## src/rtl/busarb_rr.sv

```systemverilog
// N-way round-robin bus arbiter with parked ownership.
// Optional bounded tenure per owner under contention: define BUSARB_TENURE_EN.
module busarb_rr #(
  parameter int N        = 4,
  parameter int MAX_HOLD = 8
) (
  input  logic                 clk,
  input  logic                 rst,
  input  logic [N-1:0]         breq,
  output logic [N-1:0]         bgrt,
  output logic [$clog2(N)-1:0] gidx,
  output logic                 gvalid
);

  localparam int          IW = $clog2(N);
  localparam int unsigned NU = N;
  localparam logic [IW:0] NW = (IW+1)'(N);

  logic [IW-1:0] own;
  logic [IW-1:0] own_nxt;
  logic [IW-1:0] rot;
  logic          own_ok;
  logic          own_req;
  logic          others;
  logic          rot_found;

  // Owner decode and rotating search starting just after the owner.
  always_comb begin
    own_ok    = ({1'b0, own} < NW);
    own_req   = 1'b0;
    others    = 1'b0;
    rot       = '0;
    rot_found = 1'b0;
    for (int unsigned i = 0; i < NU; i++) begin
      if (own == IW'(i)) own_req = breq[i];
      else if (breq[i])  others  = 1'b1;
    end
    for (int unsigned k = 1; k < NU; k++) begin
      int unsigned idx;
      idx = (32'(own) + k) % NU;
      if (!rot_found && breq[idx]) begin
        rot       = IW'(idx);
        rot_found = 1'b1;
      end
    end
  end

`ifdef BUSARB_TENURE_EN
  logic [7:0] cnt;
  logic       expire;

  assign expire = own_req && (cnt == 8'(MAX_HOLD - 1)) && others;
`endif

  always_comb begin
    own_nxt = own;
    if (!own_ok)
      own_nxt = '0;
    else if (!own_req && others && rot_found)
      own_nxt = rot;
`ifdef BUSARB_TENURE_EN
    else if (expire && rot_found)
      own_nxt = rot;
`endif
  end

  always_ff @(posedge clk) begin
    if (rst) own <= '0;
    else     own <= own_nxt;
  end

`ifdef BUSARB_TENURE_EN
  // Counts consecutive granted cycles of the current owner only.
  always_ff @(posedge clk) begin
    if (rst)
      cnt <= '0;
    else if ((own_nxt != own) || !own_req)
      cnt <= '0;
    else if (cnt != 8'hFF)
      cnt <= cnt + 8'd1;
  end
`endif

  always_comb begin
    bgrt = '0;
    for (int unsigned i = 0; i < NU; i++)
      bgrt[i] = breq[i] && (own == IW'(i)) && !rst;
  end

  assign gidx   = own;
  assign gvalid = |bgrt;

endmodule
```

## config.mk

```make
export PLATFORM = ihp-sg13g2
export DESIGN_NAME = busarb_rr
export DESIGN_NICKNAME = d
export VERILOG_FILES = /design/src/rtl/busarb_rr.sv
export SDC_FILE = /design/constraint.sdc
export NUM_CORES = 1
export LEC_CHECK = 0
export ABC_AREA = 1
export BUFFER_PORTS_ARGS = -buffer_cell sg13g2_buf_2
export CELL_PAD_IN_SITES_DETAIL_PLACEMENT = 0
export CELL_PAD_IN_SITES_GLOBAL_PLACEMENT = 1
export CORE_AREA = 18 18 81 84
export CTS_CLUSTER_DIAMETER = 60
export CTS_CLUSTER_SIZE = 4
export DETAILED_ROUTE_END_ITERATION = 8
export DIE_AREA = 0 0 99 102
export GPL_TIMING_DRIVEN = 0
export PLACE_DENSITY_LB_ADDON = 0.1
export SYNTH_ARGS = -nofsm -noshare
export SYNTH_HDL_FRONTEND = slang
export SYNTH_SLANG_ARGS = --single-unit
export TNS_END_PERCENT = 30
```

## constraint.sdc

```tcl
create_clock -name clk -period 0.9 [get_ports clk]
set_input_delay 0.09 -clock clk [delete_from_list [all_inputs] [get_ports clk]]
set_output_delay 0.09 -clock clk [all_outputs]
set_load 0.05 [all_outputs]
```

==> results.txt, run 1 <==
cts hold-fix bufs - 0
vias in the first global route - 495
clock-pin slew on the worst setup and hold paths - 20 ps
pin count of the biggest net entering global routing - 9
count leader, synth - nand2_1
Overall Power - 0.00120 W
Final #Nets - 105
Min-Delay Path Class - input port to register
CTS Buf Count - 3
synthesized netlist cell count - 75
post-synthesis register bit count - 2
initial antenna violation count - 0
CTS Buffer Depth - 2
CTS tree - built
Clock power frac - 0.079
Clock Sinks - 2
critical path peak fanout - 8
most instantiated cells after synthesis - nand2_1, nor2_1, inv_1, nand3_1, inv_2
post-synthesis sequential area ratio - 0.141
Util after Layout - 0.261
Root Buffer - buf_2
gr ovfl total - 0
Clock Latency Late Sink - 130 ps
Area Overhead vs Synth - 50.8%
Die ar. - 10,100 µm²
via count - 465
Setup Crit Path Kind - register to primary output
Hold Path Cell Cnt - 4
failing checks - setup timing
Max IR drop VDD - 4420 µV
hold path startpoint - rst
worst flop-to-flop path endpoint - gidx[0]
clock skew - 0.129 ps
post-synth top area cell - nand2_1
ANT nets after route - 0
minimum clock period - 986 ps
Detailed Route WL - 1730 µm
Core Region - 4010 µm²
CP Data Arrival Time - 900 ps
GR Util All Layers - 0.0252
Iteration-0 DRC Markers - 19
ratio of cells with drive above 1 in the final layout - 0.371
max reg flops - 2
Die Y - 102 µm
diode count - 0
Mapped Area - 693 µm²
internal power - 0.000675 W
Hold Vio Cnt, Final - 0
worst reg2reg path startpoint - gidx[1]
area share of the largest cell type after synthesis - 0.272
first-pass detailed-route iteration total - 2
register area - 102 µm²
Tapcells - 0
multi-input logic area - 499 µm²
Slew Viols, Final - 0
required time worst endpoint - 810 ps
Pwr Density - 1150 nW/µm²
RD Place Congestion - 0.511
register-to-register setup slack - -80 ps
max cap viols - 0
Rows - 17
worst-case reg-to-reg path depth - 10
Crit. End Element - primary output
status - finished with violations
final setup fails - 6
Worst setup SP type - register
WHS Endpoint - gidx[0]
RSZ-0062 raised after global routing - true
Synth area leaders - nand2_1, dfrbpq_1, nor2_1
Primary FF master, synth - dfrbpq_1
Seq pwr share - 0.164
Synth Warn # - 1
starting density of the core - 0.173
number of H-tree levels - 1
fill count - 305
switching share of total power - 0.438
routed length per instance - 17.8 µm
Via-to-Cell Ratio - 4.79
first-pass GRT wire length - 2770 µm
max-fanout violation count - 0
Port Buffers - 12
Netlist cell types - 16
post-route worst setup slack - -86.3 ps
post-DP HPWL - 1390 µm
Worst slew margin - 0.947
# DRC - 0
Period Utilization, post-route - 1.10
P_sw - 0.000525 W
Least-Margin Pin Slew - 134 ps
# IOs - 13
Fmax - 1010 MHz
Gate power share - 0.757
Leak Pwr - 189 nW
syn avg cell area - 9.24 µm²
die width - 99 µm
==> layout by cell type (no fill, tap or decap), types with 2 or more instances in the layout <==
cell type  instances
inv_1              8
buf_1              4
nor2_2             5
buf_2             10
nor2b_2            2
nand2_1           25
inv_2              4
buf_4              2
nor2_1             9
buf_16             2
tiehi              2
buf_8              5
nand3_1            9
dfrbpq_2           2
nand2_2            3
==> critical path, stage by stage, from the launching register on <==
cell and delay [ps]:
dfrbpq_2 200, buf_8 90, buf_16 70, nor3_2 110, inv_2 50, nand2_1 30, nor2_1 40, nor2_2 60
buf_8 100
==> stage by stage <==
stage	setup WS, ps	cell area (µm²)	setup TNS [ps]	cells	hold slack [ps]
after floorplan	-32.5	719	-90.2	76	200
after global placement	-64.1	827	-123	88	346
after detailed placement	-216	842	-666	90	354
final	-86.3	1050	-328	97	218
after global routing	-161	1050	-798	97	231
after CTS	-96.0	1000	-351	95	215
==> timing repair <==
item	4_1_cts	5_1_grt
gates resized for setup	17	3
endpoints found under the setup margin	6	7
setup buffers	2	2
pin swaps	4	5
==> metal layers <==
layer	track usage	vias up	wire length (µm)
Metal1	-	269	-
Metal2	0.0602	194	970
Metal3	0.0424	2	760
Metal4	0	0	0
Metal5	0	-	0
==> how the worst max path moves through the flow <==
stage                 start  cells past startpoint  slack [ps]       to
floorplan           gidx[1]                      9         -30  gidx[1]
global placement    gidx[0]                      9         -60  gidx[1]
detailed placement  gidx[0]                      9        -220  gidx[0]
CTS                 gidx[1]                      8        -100   gvalid
global route        gidx[1]                     10        -160  gidx[0]
finish              gidx[0]                      8         -90   gvalid
==> logic make-up after synthesis <==
| kind of cell | share of synthesized area |
|---|---|
| XOR/XNOR | 0.0209 |
| AND/OR/NAND/NOR | 0.631 |
| AO/OA/AOI/OAI | 0.0262 |
| buffers and inverters | 0.170 |
| other | 0.0105 |
| flip-flops | 0.141 |
==> power groups by stage <==
stage | logic (W) | clock network (W) | registers (W)
after detailed placement | 0.000708 | 0 | 0.000203
after floorplan | 0.000493 | 0 | 0.000251
after global routing | 0.000987 | 0.000109 | 0.000199
after global placement | 0.000713 | 0 | 0.000202
after CTS | 0.000854 | 0.000100 | 0.000197
final | 0.000908 | 0.0000948 | 0.000197
==> area by class of cell <==
type | count | share of cell area
buffer | 2 | 0.0451
multi-input combinational | 58 | 0.477
inverter | 12 | 0.0694
timing repair buffer | 18 | 0.271
sequential | 2 | 0.0972
tie | 2 | 0.0139
clock buffer | 3 | 0.0260
No activity file was read; power rests on OpenSTA's default activity.
==> run 2: changes to the inputs <==
==> constraint.sdc (replaced) <==
create_clock -name clk -period 0.9 [get_ports clk]
set_input_delay 0.18 -clock clk [delete_from_list [all_inputs] [get_ports clk]]
set_output_delay 0.18 -clock clk [all_outputs]
set_load 0.05 [all_outputs]
==> run 2 against run 1 <==
The run still ends with setup timing unresolved. Clock skew about the same. Register-to-register slack worse by 60 ps. Sequential power about the same. Global-route usage about the same. Clock power down 2%. Count of clock-buffer cells in the layout unchanged. Sequential share of layout area down 0.89 points. Die area unchanged. Largest cell class unchanged. Largest power group unchanged.
==> results.txt, run 2 (synthesis results as in run 1) <==
post-route worst setup slack - -148 ps
fill count - 306
final non-filler cell total - 104
Iteration-0 DRC Markers - 28
CTS Buffer Depth - 2
commonest non-fill, non-tap cell in the layout - nand2_1
multi-input logic area - 506 µm²
RSZ-0062 raised after global routing - true
Die ar. - 10,100 µm²
clock-pin slew on the worst setup and hold paths - 20 ps
routed length per instance - 16.9 µm
critical path peak fanout - 8
worst-path cell chain - buf_8 > buf_16 > nor3_2 > inv_2 > nand2_1 > nor2_2 > nor2_2 > buf_8
CTS Buf Count - 3
Detailed Route WL - 1760 µm
Hold Path Cell Cnt - 4
vias in the first global route - 501
via count - 498
register area - 102 µm²
Port Buffers - 12
Root Buffer - buf_2
grt peak-use layer - Metal2
GR Util All Layers - 0.0254
starting density of the core - 0.173
Leak Pwr - 183 nW
Metal4 usage - 0
post-DP HPWL - 1330 µm
max cap viols - 0
clock skew - 0.305 ps
Max IR drop VDD - 4370 µV
first-pass GRT wire length - 2840 µm
max reg flops - 2
Min-Delay Path Class - input port to register
Worst path top cell family by delay - buffers and inverters
status - finished with violations
Pwr Density - 1140 nW/µm²
initial antenna violation count - 0
grt Metal2 use - 0.0649
Tapcells - 0
Via-to-Cell Ratio - 4.79
slowest cell delay on critical path - 190 ps
pin count of the biggest net entering global routing - 9
Period Utilization, post-route - 1.16
gr ovfl total - 0
final setup fails - 7
die width - 99 µm
Worst slew margin - 0.945
first-pass detailed-route iteration total - 4
Fmax - 954 MHz
Least-Margin Pin Slew - 137 ps
Util after Layout - 0.287
Rows - 17
commonest cells after routing, fill and taps aside - nand2_1, buf_2, nand3_1
Crit. End Element - primary output
minimum clock period - 1050 ps
Core Region - 4010 µm²
required time worst endpoint - 720 ps
Overall Power - 0.00131 W
register-to-register setup slack - -140 ps
diode count - 0
Area Overhead vs Synth - 66.0%
WHS Endpoint - gidx[0]
ANT nets after route - 0
Worst setup SP type - register
CP Data Arrival Time - 870 ps
# IOs - 13
placed cells - 90
ratio of cells with drive above 1 in the final layout - 0.413
CTS tree - built
number of H-tree levels - 1
failing checks - setup timing
Setup Crit Path Kind - register to primary output
# DRC - 0
hold path startpoint - rst
worst-case reg-to-reg path depth - 11
Clock Latency Late Sink - 130 ps
Final #Nets - 112
routing usage on Metal3 - 0.0394
pre-CTS setup slack - -223 ps
Clock Sinks - 2
Worst Path Buf+Inv - 4
worst reg2reg path startpoint - gidx[1]
Hold Vio Cnt, Final - 0
Slew Viols, Final - 0
max-fanout violation count - 0
RD Place Congestion - 0.487
CP max-delay cell - dfrbpq_2
worst flop-to-flop path endpoint - gidx[1]
Die Y - 102 µm
[run 2: changes by cell type in the layout (fill, tap and decap cells not counted), sizes merged]
cell / previous run / this run
buf: 23 / 30
[run 2: area by class of cell]
type	count	area share
plain buffers	2	0.0410
clock buffers	3	0.0237
inverters	12	0.0773
multi-input cells	58	0.440
flip-flops and latches	2	0.0883
tie cells	2	0.0126
repair buffers	25	0.317
[run 2: worst max-delay path by stage]
stage / startpoint / end / slack, ps / cells past startpoint
floorplan: gidx[1] / gvalid / -80 / 5
global placement: gidx[0] / gidx[1] / -80 / 9
detailed placement: gidx[1] / gvalid / -220 / 7
CTS: gidx[1] / gvalid / -160 / 8
global route: gidx[1] / gidx[1] / -250 / 11
finish: gidx[0] / gvalid / -150 / 8
[run 2: metrics by stage]
stage	TNS [ps]	instance area, µm²	hold WS [ps]
final	-866	1150	311
after global routing	-1460	1150	320
after CTS	-877	1050	312
after detailed placement	-887	853	447
after global placement	-215	838	441
after floorplan	-215	729	290
[run 2: where the power goes]
| part | switching (W) | internal (W) |
|---|---|---|
| logic | 0.000519 | 0.000505 |
| registers | 0.0000222 | 0.000173 |
| clock network | 0.0000282 | 0.0000645 |
[run 2: what timing repair did]
action | CTS | global route
hold buffers | 0 | 0
setup endpoints to repair | 7 | 7
setup buffers | 8 | 3
resized for setup | 17 | 12
pin swaps | 5 | 6
[run 2: layer usage]
metal / up-vias / wire (µm) / share of wire
Metal5: - / 0 / 0
Metal4: 0 / 4 / 0.0023
Metal3: 2 / 682 / 0.39
Metal2: 213 / 1070 / 0.61
Metal1: 283 / - / -
[run 2: worst reg2reg max path, stage by stage (launching register included)]
cell and delay [ps]:
dfrbpq_2 200, buf_8 90, buf_16 70, buf_1 80, nand2_1 50, nand2_1 50, nand2_1 40, nor2_1 40
nor2_2 100, nand2_1 80, nor2_1 90, nor2b_2 40
==> run 3: changes to the inputs <==
Settings changed: CORE_AREA 18 18 81 84 to 35 35 98 101, DIE_AREA 0 0 99 102 to 0 0 133 136, SETUP_SLACK_MARGIN from default to 0.2.
==> run 3 against run 2 <==
Worst setup slack worse by 31 ps. Largest cell class unchanged. Highest routed layer is now Metal3. Fmax shrank 2.9%. Final area decreased by 2.4%. Global-route usage decreased by 0.97 points. The flow still finishes with violations (setup timing). Critical endpoint unchanged. Register-to-register slack hardly changed.
==> results.txt, run 3 (synthesis results as in run 1) <==
worst reg2reg path startpoint - gidx[1]
commonest non-fill, non-tap cell in the layout - nand2_1
slowest cell delay on critical path - 190 ps
diode count - 0
Die Y - 136 µm
Least-Margin Pin Slew - 181 ps
Die ar. - 18,100 µm²
ratio of cells with drive above 1 in the final layout - 0.412
Max IR drop VDD - 6010 µV
Iteration-0 DRC Markers - 10
max cap viols - 0
placed cells - 90
Clock Latency Late Sink - 130 ps
CP max-delay cell - dfrbpq_2
Hold Path Cell Cnt - 4
Worst path top cell family by delay - buffers and inverters
register-to-register setup slack - -150 ps
Final #Nets - 110
CTS Buf Count - 3
worst-case reg-to-reg path depth - 11
Port Buffers - 12
first-pass GRT wire length - 3110 µm
minimum clock period - 1080 ps
WHS Endpoint - gidx[0]
pin count of the biggest net entering global routing - 9
starting density of the core - 0.182
number of H-tree levels - 1
Root Buffer - buf_2
CP Data Arrival Time - 900 ps
Hold Slack - 308 ps
Hold Vio Cnt, Final - 0
Tapcells - 0
initial antenna violation count - 0
final setup fails - 7
Period Utilization, post-route - 1.20
clock-pin slew on the worst setup and hold paths - 20 ps
Crit. End Element - primary output
Core Region - 3800 µm²
max reg flops - 2
# IOs - 13
Min-Delay Path Class - input port to register
status - finished with violations
setup total negative slack - -878 ps
routed length per instance - 19.3 µm
CTS tree - built
Rows - 16
Leak Pwr - 173 nW
vias in the first global route - 499
Slew Viols, Final - 0
RSZ-0062 raised after global routing - true
post-route worst setup slack - -179 ps
# DRC - 0
via count - 498
post-DP HPWL - 1540 µm
RD Place Congestion - 0.505
clock skew - 0.782 ps
Area Overhead vs Synth - 62.0%
GR Util All Layers - 0.0157
Worst setup SP type - register
Via-to-Cell Ratio - 4.88
critical path peak fanout - 4
first-pass detailed-route iteration total - 3
Worst slew margin - 0.928
pre-CTS setup slack - -241 ps
Pwr Density - 1140 nW/µm²
gr ovfl total - 0
worst-path cell chain - buf_8 > buf_16 > nor3_2 > inv_2 > nand2_2 > nor2_2 > nor2_2 > buf_8
ANT nets after route - 0
final non-filler cell total - 102
hold path startpoint - rst
die width - 133 µm
Fmax - 927 MHz
Clock Sinks - 2
commonest cells after routing, fill and taps aside - nand2_1, buf_2, nand3_1
Setup Crit Path Kind - register to primary output
cts hold-fix bufs - 0
required time worst endpoint - 720 ps
max-fanout violation count - 0
Worst Path Buf+Inv - 4
CTS Buffer Depth - 2
worst flop-to-flop path endpoint - gidx[1]
Detailed Route WL - 1970 µm
failing checks - setup timing
-- run 3: cell types whose count changed in the layout (fill, tap and decap cells not counted) --
cell and delta:
buf_2 -2, inv_1 +1, nand2_1 -2, nand2_2 +2, inv_4 -1, inv_2 +1
inv_8 -1
-- run 3: repair_timing --
item,CTS,global route
endpoints found under the setup margin,7,8
setup buffers,5,4
pin swaps,8,2
gates resized for setup,18,7
cloned,0,0
-- run 3: metrics by stage --
| step | utilization | instance area, µm² | total power [W] |
|---|---|---|---|
| final | 0.295 | 1120 | 0.00128 |
| after global routing | 0.295 | 1120 | 0.00139 |
| after CTS | 0.274 | 1040 | 0.00119 |
| after detailed placement | 0.224 | 853 | 0.000918 |
| after global placement | 0.220 | 838 | 0.000932 |
| after floorplan | - | 729 | 0.000756 |
-- run 3: per-layer routing --
layer / track usage / wire, µm / vias up
Metal5: 0 / 0 / -
Metal4: 0 / 0 / 0
Metal2: 0.0388 / 1110 / 219
Metal1: - / - / 279
Metal3: 0.0256 / 862 / 0
-- run 3: worst max path at each step --
stage	start	endpoint	slack, ps	cells past startpoint
2_1_floorplan	gidx[1]	gvalid	-80	5
3_3_place_gp	gidx[0]	gidx[1]	-90	9
3_5_place_dp	gidx[1]	gidx[1]	-240	10
4_1_cts	gidx[1]	gvalid	-180	8
5_1_grt	gidx[1]	gvalid	-240	8
6_report	gidx[1]	gvalid	-180	8
-- run 3: power breakdown --
part	internal [W]	switching, W	total (W)
registers	0.000173	0.0000170	0.000190
logic	0.000491	0.000507	0.000998
clock network	0.0000645	0.0000302	0.0000949
-- run 3: layout make-up --
class                           count  area, µm²
Fill cell                         287       2680
Inverter                           12       72.6
Timing Repair Buffer               23        347
Clock buffer                        3       27.2
Multi-Input combinational cell     58        513
Tie cell                            2       14.5
Sequential cell                     2        102
Buffer                              2       47.2
-- run 3: tightest hold or removal path, cell delays in order --
cell and delay (ps):
buf_2 110, inv_1 50, nand2_1 40, nor2b_1 30
